<file path="src/rtl/gnome_sort_engine_kv.sv">
// Batch buffer that gnome-sorts stored words by their key field and then
// streams the sorted batch out on an Avalon-ST source with backpressure.
//
// state      | meaning
// -----------+--------------------------------------------------------------
// S_LOAD     | accepting words into the buffer, waiting for run_i
// S_SORT_RD  | reading the pair (i-1, i)
// S_SORT_CMP | comparing the pair, writing it back swapped if out of order
// S_DRAIN    | streaming the buffer out from address 0 upward
// S_DONE     | batch finished; only clear_i or rst_i leave this state
module gnome_sort_engine_kv #(
    parameter int AWIDTH     = 5,
    parameter int DWIDTH     = 16,
    parameter int KWIDTH     = 8,
    parameter int SIGNED_KEY = 0
) (
    input  logic              clk_i,
    input  logic              rst_i,
    input  logic              clear_i,
    input  logic              run_i,
    input  logic              desc_i,
    input  logic              wr_req_i,
    input  logic [DWIDTH-1:0] wr_data_i,
    output logic              wr_ready_o,
    output logic              busy_o,
    output logic [AWIDTH:0]   count_o,
    output logic              overflow_o,
    input  logic              out_ready_i,
    output logic [DWIDTH-1:0] out_data_o,
    output logic              out_valid_o,
    output logic              out_sop_o,
    output logic              out_eop_o
);

    localparam logic [AWIDTH:0] N_MAX = {1'b1, {AWIDTH{1'b0}}};
    localparam logic [AWIDTH:0] ONE   = (AWIDTH+1)'(1);
    localparam logic [AWIDTH:0] TWO   = (AWIDTH+1)'(2);

    typedef enum logic [2:0] {S_LOAD, S_SORT_RD, S_SORT_CMP, S_DRAIN, S_DONE} state_t;

    state_t state_q, state_d;

    logic [DWIDTH-1:0] mem [2**AWIDTH];
    logic [DWIDTH-1:0] rd_a_q, rd_b_q, wd_a, wd_b;
    logic [AWIDTH-1:0] ra, rb, wa, wb;
    logic              we_a, we_b;

    logic [AWIDTH:0]   cnt_q, i_q, j_q, i_d, j_d, i_m1;
    logic              ovf_q, desc_q;
    logic [KWIDTH-1:0] key_a, key_b;
    logic              swap;

    logic [AWIDTH:0]   rd_ptr_q, pend_idx_q;
    logic              pend_q, ov_q, sv_q, pop, issue, arr_sop, arr_eop;
    logic [DWIDTH-1:0] od_q, sd_q;
    logic              osop_q, oeop_q, ssop_q, seop_q;
    logic [1:0]        occ;

    // Two-port RAM: synchronous reads on both ports, writes on both ports.
    always_ff @(posedge clk_i) begin
        if (we_a) mem[wa] <= wd_a;
        if (we_b) mem[wb] <= wd_b;
        rd_a_q <= mem[ra];
        rd_b_q <= mem[rb];
    end

    // Key compare for the pair just read; signed keys are biased so an
    // unsigned compare orders them as two's complement.
    always_comb begin
        key_a = rd_a_q[DWIDTH-1 -: KWIDTH];
        key_b = rd_b_q[DWIDTH-1 -: KWIDTH];
        if (SIGNED_KEY != 0) begin
            key_a[KWIDTH-1] = ~key_a[KWIDTH-1];
            key_b[KWIDTH-1] = ~key_b[KWIDTH-1];
        end
        swap = desc_q ? (key_a < key_b) : (key_a > key_b);
        i_m1 = i_q - ONE;
        i_d  = j_q;
        j_d  = j_q + ONE;
        if (swap && i_m1 != '0) begin
            i_d = i_m1;
            j_d = j_q;
        end
    end

    // RAM port steering: loader and swap writes, sort pair and drain reads.
    always_comb begin
        we_a = 1'b0;
        we_b = 1'b0;
        wa   = cnt_q[AWIDTH-1:0];
        wd_a = wr_data_i;
        wb   = i_q[AWIDTH-1:0];
        wd_b = rd_a_q;
        ra   = (state_q == S_DRAIN) ? rd_ptr_q[AWIDTH-1:0] : i_m1[AWIDTH-1:0];
        rb   = i_q[AWIDTH-1:0];
        if (state_q == S_LOAD) begin
            we_a = wr_req_i && !run_i && !clear_i && (cnt_q != N_MAX);
        end else if (state_q == S_SORT_CMP && swap && !clear_i) begin
            we_a = 1'b1;
            wa   = i_m1[AWIDTH-1:0];
            wd_a = rd_b_q;
            we_b = 1'b1;
        end
    end

    // Drain read-ahead: a read is issued only when the output and skid
    // registers are guaranteed room for it, which keeps one beat per cycle.
    always_comb begin
        pop     = ov_q && out_ready_i;
        occ     = 2'(ov_q) + 2'(sv_q) + 2'(pend_q) - 2'(pop);
        issue   = (rd_ptr_q < cnt_q) && (occ < 2'd2);
        arr_sop = (pend_idx_q == '0);
        arr_eop = (pend_idx_q == cnt_q - ONE);
    end

    // Next-state selection; clear_i wins over everything but reset.
    always_comb begin
        state_d = state_q;
        if (clear_i) begin
            state_d = S_LOAD;
        end else begin
            case (state_q)
                S_LOAD: if (run_i) begin
                    if (cnt_q >= TWO)      state_d = S_SORT_RD;
                    else if (cnt_q == ONE) state_d = S_DRAIN;
                    else                   state_d = S_DONE;
                end
                S_SORT_RD:  state_d = S_SORT_CMP;
                S_SORT_CMP: state_d = (i_d == cnt_q) ? S_DRAIN : S_SORT_RD;
                S_DRAIN:    if (pop && oeop_q) state_d = S_DONE;
                default:    state_d = state_q;
            endcase
        end
    end

    // State register.
    always_ff @(posedge clk_i) begin
        if (rst_i) state_q <= S_LOAD;
        else       state_q <= state_d;
    end

    // Batch count, overflow flag, direction and sort pointers.
    always_ff @(posedge clk_i) begin
        if (rst_i || clear_i) begin
            cnt_q  <= '0;
            ovf_q  <= 1'b0;
            desc_q <= 1'b0;
            i_q    <= ONE;
            j_q    <= TWO;
        end else begin
            case (state_q)
                S_LOAD: begin
                    if (run_i) begin
                        desc_q <= desc_i;
                        i_q    <= ONE;
                        j_q    <= TWO;
                    end else if (wr_req_i) begin
                        if (cnt_q != N_MAX) cnt_q <= cnt_q + ONE;
                        else                ovf_q <= 1'b1;
                    end
                end
                S_SORT_CMP: begin
                    i_q <= i_d;
                    j_q <= j_d;
                end
                default: ;
            endcase
        end
    end

    // Output register plus one-entry skid; everything idles outside DRAIN.
    always_ff @(posedge clk_i) begin
        if (rst_i || clear_i || state_q != S_DRAIN) begin
            rd_ptr_q   <= '0;
            pend_q     <= 1'b0;
            pend_idx_q <= '0;
            ov_q       <= 1'b0;
            sv_q       <= 1'b0;
            od_q       <= '0;
            osop_q     <= 1'b0;
            oeop_q     <= 1'b0;
            sd_q       <= '0;
            ssop_q     <= 1'b0;
            seop_q     <= 1'b0;
        end else begin
            pend_q     <= issue;
            pend_idx_q <= rd_ptr_q;
            if (issue) rd_ptr_q <= rd_ptr_q + ONE;
            if (pop) begin
                if (sv_q) begin
                    od_q   <= sd_q;
                    osop_q <= ssop_q;
                    oeop_q <= seop_q;
                    if (pend_q) begin
                        sd_q   <= rd_a_q;
                        ssop_q <= arr_sop;
                        seop_q <= arr_eop;
                    end else begin
                        sv_q <= 1'b0;
                    end
                end else if (pend_q) begin
                    od_q   <= rd_a_q;
                    osop_q <= arr_sop;
                    oeop_q <= arr_eop;
                end else begin
                    ov_q <= 1'b0;
                end
            end else if (!ov_q) begin
                if (pend_q) begin
                    ov_q   <= 1'b1;
                    od_q   <= rd_a_q;
                    osop_q <= arr_sop;
                    oeop_q <= arr_eop;
                end
            end else if (pend_q) begin
                sv_q   <= 1'b1;
                sd_q   <= rd_a_q;
                ssop_q <= arr_sop;
                seop_q <= arr_eop;
            end
        end
    end

    assign wr_ready_o  = (state_q == S_LOAD) && (cnt_q != N_MAX);
    assign busy_o      = (state_q == S_SORT_RD) || (state_q == S_SORT_CMP) || (state_q == S_DRAIN);
    assign count_o     = cnt_q;
    assign overflow_o  = ovf_q;
    assign out_data_o  = od_q;
    assign out_valid_o = ov_q;
    assign out_sop_o   = osop_q;
    assign out_eop_o   = oeop_q;

endmodule

</file>
<file path="config.mk">
export PLATFORM = asap7
export DESIGN_NAME = gnome_sort_engine_kv
export DESIGN_NICKNAME = d
export VERILOG_FILES = /design/src/rtl/gnome_sort_engine_kv.sv
export SDC_FILE = /design/constraint.sdc
export NUM_CORES = 2
export LEC_CHECK = 0
export ABC_AREA = 0
export ABC_CLOCK_PERIOD_IN_PS = 337
export BUFFER_PORTS_ARGS = -buffer_cell BUFx2_ASAP7_75t_R
export CORE_MARGIN = 0.5
export CORE_UTILIZATION = 50
export CORNER = BC
export CTS_CLUSTER_DIAMETER = 20
export DETAILED_ROUTE_END_ITERATION = 16
export PLACE_DENSITY_LB_ADDON = 0.2
export SLEW_MARGIN = 0
export SYNTH_ARGS = -nofsm -noshare
export SYNTH_HDL_FRONTEND = slang
export SYNTH_SLANG_ARGS = --single-unit
</file>
<file path="constraint.sdc">
# times in ps, capacitances in fF
create_clock -name clk_i -period 337 [get_ports clk_i]
set_clock_uncertainty 20 [all_clocks]
set_input_delay 67.4 -clock clk_i [delete_from_list [all_inputs] [get_ports clk_i]]
set_output_delay 67.4 -clock clk_i [all_outputs]
set_load 1 [all_outputs]
</file>
<file path="asap7_excerpts/config.mk">
# From asap7/config.mk (excerpt)
# The design's config.mk overrides what is set with ?=.
export DONT_USE_CELLS          = *x1p*_ASAP7* *xp*_ASAP7*
export DONT_USE_CELLS          += SDF* ICG*
export PLACE_DENSITY ?= 0.60
export MIN_ROUTING_LAYER       ?= M2
export MIN_CLK_ROUTING_LAYER   ?= M4
export MAX_ROUTING_LAYER       ?= M7
</file>
<file path="asap7_excerpts/tech.lef">
# From asap7/lef/asap7_tech_1x_201209.lef (excerpt)
LAYER M2
  TYPE ROUTING ;
  DIRECTION HORIZONTAL ;
  WIDTH 0.018 ;
  PITCH 0.045 0.036 ;
END M2
LAYER M3
  TYPE ROUTING ;
  DIRECTION VERTICAL ;
  PITCH 0.036 ;
  WIDTH 0.018 ;
END M3
LAYER M4
  TYPE ROUTING ;
  DIRECTION HORIZONTAL ;
  PITCH 0.048 ;
  WIDTH 0.024 ;
END M4
LAYER M5
  TYPE ROUTING ;
  DIRECTION VERTICAL ;
  PITCH 0.048 ;
  WIDTH 0.024 ;
END M5
LAYER M6
  TYPE ROUTING ;
  DIRECTION HORIZONTAL ;
  PITCH 0.064 ;
  WIDTH 0.032 ;
END M6
LAYER M7
  TYPE ROUTING ;
  DIRECTION VERTICAL ;
  PITCH 0.064 ;
  WIDTH 0.032 ;
  TYPE ROUTING ;
  DIRECTION VERTICAL ;
END M7
# From asap7/lef/asap7sc7p5t_28_R_1x_220121a.lef (excerpt)
SITE asap7sc7p5t
  CLASS CORE ;
  SIZE 0.054 BY 0.270 ;
END asap7sc7p5t
</file>
<file path="asap7_excerpts/setRC.tcl">
# From asap7/setRC.tcl (excerpt)
# Resistance in kohm and capacitance in fF, per um of wire. Final timing uses extracted values instead.
set_layer_rc -layer M2 -resistance 4.62311E-02 -capacitance 1.84542E-01
set_layer_rc -layer M3 -resistance 3.63251E-02 -capacitance 1.53955E-01
set_layer_rc -layer M4 -resistance 2.03083E-02 -capacitance 1.89434E-01
set_layer_rc -layer M5 -resistance 1.93005E-02 -capacitance 1.71593E-01
set_layer_rc -layer M6 -resistance 1.18619E-02 -capacitance 1.76146E-01
set_layer_rc -layer M7 -resistance 1.25311E-02 -capacitance 1.47030E-01
set_wire_rc -signal -resistance 3.23151E-02 -capacitance 1.73323E-01
set_wire_rc -clock -resistance 5.13971E-02 -capacitance 1.44549E-01
</file>
<file path="asap7_excerpts/cells.lib">
/* Excerpt of the cell library that the flow read, with its values unchanged. Cells: for some kinds
   of gate, the type with the most total area after synthesis. It also covers part of the worst
   setup path after layout. Some of that path's arcs have their delay table, in full. Further tables
   are examples, with their first few index points only. All files have the units and conditions of
   the first. Everything else is left out. */
/* asap7/lib/NLDM/asap7sc7p5t_AO_RVT_FF_nldm_211120.lib.gz */
library (asap7sc7p5t_AO_RVT_FF_nldm_211120) {
  delay_model : table_lookup;
  capacitive_load_unit (1,ff);
  leakage_power_unit : "1pW";
  time_unit : "1ps";
  voltage_unit : "1V";
  input_threshold_pct_fall : 50;
  input_threshold_pct_rise : 50;
  nom_temperature : 0;
  nom_voltage : 0.77;
  output_threshold_pct_fall : 50;
  output_threshold_pct_rise : 50;
  slew_lower_threshold_pct_fall : 10;
  slew_lower_threshold_pct_rise : 10;
  slew_upper_threshold_pct_fall : 90;
  slew_upper_threshold_pct_rise : 90;
  operating_conditions (PVT_0P77V_0C) {
    process : 1;
    temperature : 0;
    voltage : 0.77;
  }
  lu_table_template (delay_template_7x7_x1) {
    variable_1 : input_net_transition;
    variable_2 : total_output_net_capacitance;
  }
  cell (AO21x2_ASAP7_75t_R) {
    area : 0.10206;
    pin (Y) {
      direction : output;
      function : "(A1 * A2) + (B)";
      timing () {
        related_pin : "A2";
        timing_sense : positive_unate;
        timing_type : combinational;
        cell_fall (delay_template_7x7_x1) {
          index_1 ("5, 10, 20, 40, 80, 160, 320");
          index_2 ("1.44, 2.88, 5.76, 11.52, 23.04, 46.08, 92.16");
          values ( \
            "16.7343, 19.2061, 23.3113, 30.533, 44.1168, 70.8559, 124.174", \
            "18.0613, 20.5338, 24.6547, 31.8668, 45.4693, 72.2183, 125.54", \
            "21.1075, 23.5467, 27.6445, 34.8209, 48.4105, 75.1648, 128.49", \
            "25.8621, 28.4088, 32.6052, 39.9467, 53.5583, 80.3119, 133.636", \
            "32.5199, 35.1963, 39.4532, 46.8562, 60.6122, 87.4001, 140.715", \
            "41.918, 44.8302, 49.3718, 56.8789, 70.5378, 97.3706, 150.884", \
            "55.5977, 58.8653, 63.8751, 71.8558, 85.725, 112.469, 165.646" \
          );
        }
      }
    }
    pin (A1) {
      direction : input;
      capacitance : 0.619635;
      rise_capacitance : 0.619635;
      fall_capacitance : 0.612907;
    }
    pin (A2) {
      direction : input;
      capacitance : 0.635558;
      rise_capacitance : 0.635482;
      fall_capacitance : 0.635558;
    }
    pin (B) {
      direction : input;
      capacitance : 0.635811;
      rise_capacitance : 0.628616;
      fall_capacitance : 0.635811;
    }
  }
}
/* asap7/lib/NLDM/asap7sc7p5t_INVBUF_RVT_FF_nldm_220122.lib.gz */
library (asap7sc7p5t_INVBUF_RVT_FF_nldm_211120) {
  lu_table_template (delay_template_7x7_x1) {
    variable_1 : input_net_transition;
    variable_2 : total_output_net_capacitance;
  }
  cell (BUFx3_ASAP7_75t_R) {
    area : 0.08748;
    pin (Y) {
      direction : output;
      function : "A";
      timing () {
        related_pin : "A";
        timing_sense : positive_unate;
        timing_type : combinational;
        cell_fall (delay_template_7x7_x1) {
          index_1 ("5, 10, 20, 40, 80, 160, 320");
          index_2 ("1.44, 2.88, 5.76, 11.52, 23.04, 46.08, 92.16");
          values ( \
            "12.1753, 13.7857, 16.5021, 21.2998, 30.376, 48.2728, 83.9723", \
            "13.7892, 15.4008, 18.1104, 22.91, 31.9999, 49.9048, 85.5989", \
            "16.8735, 18.4813, 21.196, 26.0084, 35.091, 52.977, 88.6855", \
            "21.4569, 23.1935, 26.0286, 30.9357, 40.0614, 57.9568, 93.6266", \
            "27.9178, 29.7985, 32.795, 37.8172, 47.0131, 64.9496, 100.498", \
            "36.7644, 38.8452, 42.1467, 47.4446, 56.6964, 74.5096, 110.114", \
            "49.6091, 51.953, 55.6697, 61.3955, 71.0156, 88.8578, 124.479" \
          );
        }
      }
    }
    pin (A) {
      direction : input;
      capacitance : 0.693513;
      rise_capacitance : 0.693366;
      fall_capacitance : 0.693513;
    }
  }
}
/* asap7/lib/NLDM/asap7sc7p5t_OA_RVT_FF_nldm_211120.lib.gz */
library (asap7sc7p5t_OA_RVT_FF_nldm_211120) {
  cell (OA211x2_ASAP7_75t_R) {
    area : 0.11664;
    leakage_power () {
      value : 109.87;
    }
    pin (Y) {
      direction : output;
      function : "(A1 * B * C) + (A2 * B * C)";
    }
    pin (A1) {
      direction : input;
      capacitance : 0.541166;
      rise_capacitance : 0.536639;
      fall_capacitance : 0.541166;
    }
    pin (A2) {
      direction : input;
      capacitance : 0.570419;
      rise_capacitance : 0.570067;
      fall_capacitance : 0.570419;
    }
    pin (B) {
      direction : input;
      capacitance : 0.437017;
      rise_capacitance : 0.437017;
      fall_capacitance : 0.430291;
    }
    pin (C) {
      direction : input;
      capacitance : 0.447261;
      rise_capacitance : 0.447261;
      fall_capacitance : 0.439142;
    }
  }
}
/* asap7/lib/NLDM/asap7sc7p5t_SIMPLE_RVT_FF_nldm_211120.lib.gz */
library (asap7sc7p5t_SIMPLE_RVT_FF_nldm_250407) {
  cell (AND3x1_ASAP7_75t_R) {
    area : 0.08748;
    cell_leakage_power : 64.4823;
    leakage_power () {
      value : 64.4823;
    }
    pin (Y) {
      direction : output;
      function : "(A * B * C)";
    }
    pin (A) {
      direction : input;
      capacitance : 0.653322;
      rise_capacitance : 0.652422;
      fall_capacitance : 0.653322;
    }
    pin (B) {
      direction : input;
      capacitance : 0.612447;
      rise_capacitance : 0.612447;
      fall_capacitance : 0.601276;
    }
    pin (C) {
      direction : input;
      capacitance : 0.645417;
      rise_capacitance : 0.645417;
      fall_capacitance : 0.633478;
    }
  }
}
/* asap7/lib/NLDM/asap7sc7p5t_SEQ_RVT_FF_nldm_220123.lib */
library (asap7sc7p5t_SEQ_RVT_FF_nldm_220123) {
  lu_table_template (delay_template_7x7) {
    variable_1 : input_net_transition;
    variable_2 : total_output_net_capacitance;
  }
  power_lut_template (passive_power_template_7x1) {
    variable_1 : input_transition_time;
  }
  cell (DFFHQNx1_ASAP7_75t_R) {
    area : 0.2916;
    leakage_power () {
      value : 150.698;
    }
    pin (QN) {
      direction : output;
      function : "IQN";
      timing () {
        related_pin : "CLK";
        timing_sense : non_unate;
        timing_type : rising_edge;
        cell_fall (delay_template_7x7) {
          index_1 ("5, 10, 20, 40, 80, 160, 320");
          index_2 ("0.72, 1.44, 2.88, 5.76, 11.52, 23.04, 46.08");
          values ( \
            "32.221, 35.789, 41.5655, 50.4255, 65.2031, 92.4605, 145.878", \
            "33.746, 37.3171, 43.095, 51.954, 66.7169, 93.9906, 147.409", \
            "36.461, 40.0331, 45.8049, 54.6668, 69.46, 96.7046, 150.123", \
            "40.3932, 43.9543, 49.7248, 58.5865, 73.3693, 100.627, 154.045", \
            "45.564, 49.1282, 54.8955, 63.7651, 78.5317, 105.809, 159.231", \
            "52.3004, 55.8437, 61.6145, 70.4879, 85.2735, 112.537, 165.966", \
            "60.604, 64.1543, 69.9242, 78.7897, 93.5819, 120.861, 174.31" \
          );
        }
      }
    }
    pin (CLK) {
      direction : input;
      capacitance : 0.52201;
      rise_capacitance : 0.517449;
      fall_capacitance : 0.52201;
      internal_power () {
        when : "(!D * !QN)";
        fall_power (passive_power_template_7x1) {
          index_1 ("5, 10");
          values ( \
            "0.729938, 0.724046" \
          );
        }
      }
    }
    pin (D) {
      direction : input;
      capacitance : 0.62135;
      rise_capacitance : 0.62135;
      fall_capacitance : 0.619256;
    }
    ff (IQN,IQNN) {
      clocked_on : "CLK";
      next_state : "!D";
    }
  }
}
</file>
Cells and area after synthesis, for the excerpt's cell types.
Instances and area: DFFHQNx1 (number 618, area 180.209 um^2); AND3x1 (number 656, area 57.387 um^2); OA211x2 (number 491, area 57.270 um^2); BUFx3 (number 69, area 6.036 um^2); AO21x2 (number 3, area 0.306 um^2); types not in the excerpt (43) (number 3125, area 314.870 um^2); total (number 4962, area 616.078 um^2).

Worst setup path after layout, arc by arc. Loads are pin plus wire capacitance. Wire resistance can move a delay away from a plain table lookup.

Path kind: register to register. Clock arrival at the launching flip-flop: 78.5 ps.

Arcs: DFFHQNx1 (arc CLK -> QN, edges rise -> fall, wire delay to the input 0.0 ps, input slew 18.7 ps, output load 2.97 fF, arc delay 45.6 ps); BUFx3 (arc A -> Y, edges fall -> fall, wire delay to the input 0.4 ps, input slew 25.6 ps, output load 2.24 fF, arc delay 19.0 ps); AND3x1 (arc A -> Y, edges fall -> fall, wire delay to the input 0.2 ps, input slew 7.8 ps, output load 1.42 fF, arc delay 12.9 ps); OA221x2 (arc A2 -> Y, edges fall -> fall, wire delay to the input 0.2 ps, input slew 9.7 ps, output load 0.95 fF, arc delay 26.9 ps); AO211x2 (arc B -> Y, edges fall -> fall, wire delay to the input 0.1 ps, input slew 8.6 ps, output load 4.19 fF, arc delay 21.8 ps); OR2x6 (arc B -> Y, edges fall -> fall, wire delay to the input 0.5 ps, input slew 15.5 ps, output load 5.69 fF, arc delay 22.6 ps); AO21x2 (arc A2 -> Y, edges fall -> fall, wire delay to the input 0.4 ps, input slew 11.9 ps, output load 3.60 fF, arc delay 22.0 ps); BUFx6f (arc A -> Y, edges fall -> fall, wire delay to the input 0.2 ps, input slew 14.2 ps, output load 7.02 fF, arc delay 16.0 ps); AO21x2 (arc A2 -> Y, edges fall -> fall, wire delay to the input 1.5 ps, input slew 11.4 ps, output load 10.11 fF, arc delay 27.7 ps); BUFx6f (arc A -> Y, edges fall -> fall, wire delay to the input 4.7 ps, input slew 35.7 ps, output load 13.95 fF, arc delay 23.4 ps); BUFx12f (arc A -> Y, edges fall -> fall, wire delay to the input 4.2 ps, input slew 22.1 ps, output load 7.02 fF, arc delay 17.4 ps); AO21x1 (arc A2 -> Y, edges fall -> fall, wire delay to the input 0.8 ps, input slew 8.2 ps, output load 0.79 fF, arc delay 14.6 ps); OA211x2 (arc B -> Y, edges fall -> fall, wire delay to the input 0.1 ps, input slew 8.1 ps, output load 1.30 fF, arc delay 26.2 ps); AOI21x1 (arc B -> Y, edges fall -> rise, wire delay to the input 0.1 ps, input slew 10.7 ps, output load 0.73 fF, arc delay 9.2 ps).

Arrival time: 397.5 ps. Required time: 377.1 ps. Slack: -20.4 ps.

==> reports/results.ini <==
[detailed_routing]
wl_m3_mm = 10.6
m4WireLength_mm = 4.24
wl_per_cell_um = 4.20
num_vias = 55400
m2Wirelength_mm = 7.14
wl_mm = 22.8
viasPerCell = 10.2
drc = 0
drtPass1Iterations = 6
drtIter0Drc = 1732
antenna_left = 0

[timing]
rsz0062_at_grt = yes
period_share_pct = 106
slew_headroom_pct = 38.2
tightestPinTransition_ps = 198
finalMaxSlewViolations = 0
finalHoldViolCount = 0
fmax_mhz = 2800
min_period_ps = 357
finalWorstSetupSlack_ps = -20.4
setup_violations = 501

[grt]
grt_pass1_wl_mm = 29.8
track_usage_pct = 19.0
grt_start_max_net_pins = 82
grt_pass1_vias = 44600
overflow = 0

[synthesis]
synth_nets = 4985
netlist_area_sq_um = 616
synth_cells = 4962
synth_most_common_cell = AND3x1
yosysWarnings = 1
synth_cell_types = 48
ys.flop_type = DFFHQNx1
synth_common_cells = AND3x1, DFFHQNx1, OA211x2
ys_seq_area_share_pct = 29.3
ys_ff_latch = 618
post_synth.cell_area_avg_sq_um = 0.124
synth_top_area_share_pct = 29.3
yosys.area.top_type = DFFHQNx1
async_reset_ff_share_pct = 0
yosys-top-cells-area = DFFHQNx1, AND3x1, OA211x2, AOI211x1, AO21x1

[cts]
clk_latency_ps = 79
ctsHtreeMaxLevel = 2
cts_root_buffer = BUFx8
numCtsBuffers = 36
ctsLongestPathBuffers = 3
cts_tree = built
path_clk_slew_ps = 19
clkSinkCount = 618

[power_and_ir_drop]
irDropWorstVdd_uv = 8680
power_leakage_nw = 545
p_per_area_nw_per_um2 = 12200
finalPower_mw = 8.31

[setup_path]
critPathCapture = mem[19][7]
worstSetupPathType = flip-flop to flip-flop
critPathMaxStageDelay_ps = 46
crit_start = rd_b_q[12]
r2r_setup_slack_ps = -20
critPathMaxFanout = 8
cp_cell_sequence = BUFx3, AND3x1, OA221x2, AO211x2, OR2x6, AO21x2, BUFx6f, AO21x2, BUFx6f, BUFx12f, AO21x1, OA211x2, AOI21x1
critPathLaunchType = flip-flop
critPathCaptureType = flip-flop
r2r-start = rd_b_q[12]
crit_arrival_ps = 398
required_ps = 377
crit_slowest_cell = DFFHQNx1
r2r-end = mem[19][7]
r2r_cells = 13

[die]
dieWidth_um = 36.1
die_area_sq_um = 1300
die_y_um = 36.1
rows = 129
initial_core_util_pct = 50.5
core_sq_um = 1220
num_io_pins = 51

[layout]
syn_to_final_growth_pct = 10.6
nets = 5114
antenna_cells = 0
drive_gt1_share_pct = 37.5
utilization_pct = 55.8

[min_path]
hp-class = primary input to flip-flop

[placed_design]
place_hpwl_mm = 14.6
numPortBuffers = 50
gp_congestion = 0.644

[outcome]
violations = setup timing
status = complete, but fails checks

[job]
cap_violations = 0

[flip-flops by register name, summed over array words and instances, names as in the netlist, 3 cells and up]
| signal | flops |
|---|---|
| count_o | 6 |
| i_q | 6 |
| j_q | 6 |
| mem | 512 |
| out_data_o | 16 |
| pend_idx_q | 6 |
| rd_a_q | 16 |
| rd_b_q | 16 |
| rd_ptr_q | 6 |
| sd_q | 16 |
| state_q | 3 |
[worst min path at each step]
stage,start,endpoint,slack [ps],cells past startpoint
after floorplan,rd_ptr_q[5],rd_ptr_q[5],15,1
after global placement,rd_ptr_q[5],rd_ptr_q[5],17,1
after detailed placement,rd_ptr_q[5],rd_ptr_q[5],17,1
after CTS,desc_i,desc_q,2,4
after global routing,desc_i,desc_q,5,4
final,desc_i,desc_q,10,4
[where the power goes]
part           internal (mW)  leakage, nW  total, mW  switching [mW]
clock                   1.18         14.4       2.27            1.10
sequential              3.06         81.5       3.29           0.222
combinational           1.14          450       2.75            1.61
[repair_timing]
item,in CTS,in global routing
gates resized for setup,50,262
setup buffers,37,85
hold buffers,5,0
hold endpoints to repair,6,0
gates cloned,18,73
setup endpoints to repair,478,525
pin swaps,34,171
[layout by cell type (no fill, tap or decap), types with 155 or more instances in the layout]
cell type,count
BUFx3,267
AND3x1,649
INVx1,221
NAND2x1,174
AOI211x1,290
OA211x2,491
AND2x2,389
BUFx6f,281
AOI21x1,240
AO21x1,470
DFFHQNx1,614
AO221x1,155
[cell type report]
type                       instances  area (sq um)
clock buffer                      54          14.0
clock inverter                     8         0.758
fill                            6420           539
inverter                         227          10.0
multi-input combinational       3517           380
sequential                       618           180
tap                              323          9.42
timing repair buffer             691          87.1
[through the flow]
stage | setup slack, ps | setup TNS, ps | area (sq um) | hold WS [ps] | std cells
6_report | -20.4 | -5464 | 681 | 9.63 | 5438
5_1_grt | -23.2 | -6444 | 681 | 4.86 | 5438
2_1_floorplan | 1.45 | 0 | 616 | 15.4 | 4962
4_1_cts | -8.34 | -794 | 655 | 2.46 | 5287
3_5_place_dp | -14.7 | -3686 | 632 | 17.0 | 5165
3_3_place_gp | -13.2 | -2518 | 632 | 16.7 | 5165
[cells by family after synthesis]
kind of cell               share of synthesized area [%]
and+or+nand+nor                                     22.9
buffers and inverters                               9.91
DFF                                                 29.3
adders and majority gates                         0.0426
xor gates and xnor gates                           0.658
AOI/OAI and AO/OA                                   37.2
[worst max-delay path, delay by kind of cell (launching register included)]
kind                   cells  cell delay [ps]
and+or+nand+nor            2               36
DFF                        1               46
AOI/OAI and AO/OA          7              149
buffers and inverters      4               76
[layer usage]
metal | global-route usage, % | share of wire [%] | vias up
M1 | - | - | 18500
M3 | 37.2 | 46 | 5961
M4 | 8.29 | 19 | 559
M6 | 0.0578 | 0.14 | 4
M5 | 4.20 | 3.5 | 29
M2 | 43.3 | 31 | 30400
M7 | 0 | 0.018 | -
No activity file was read; power rests on OpenSTA's default activity.
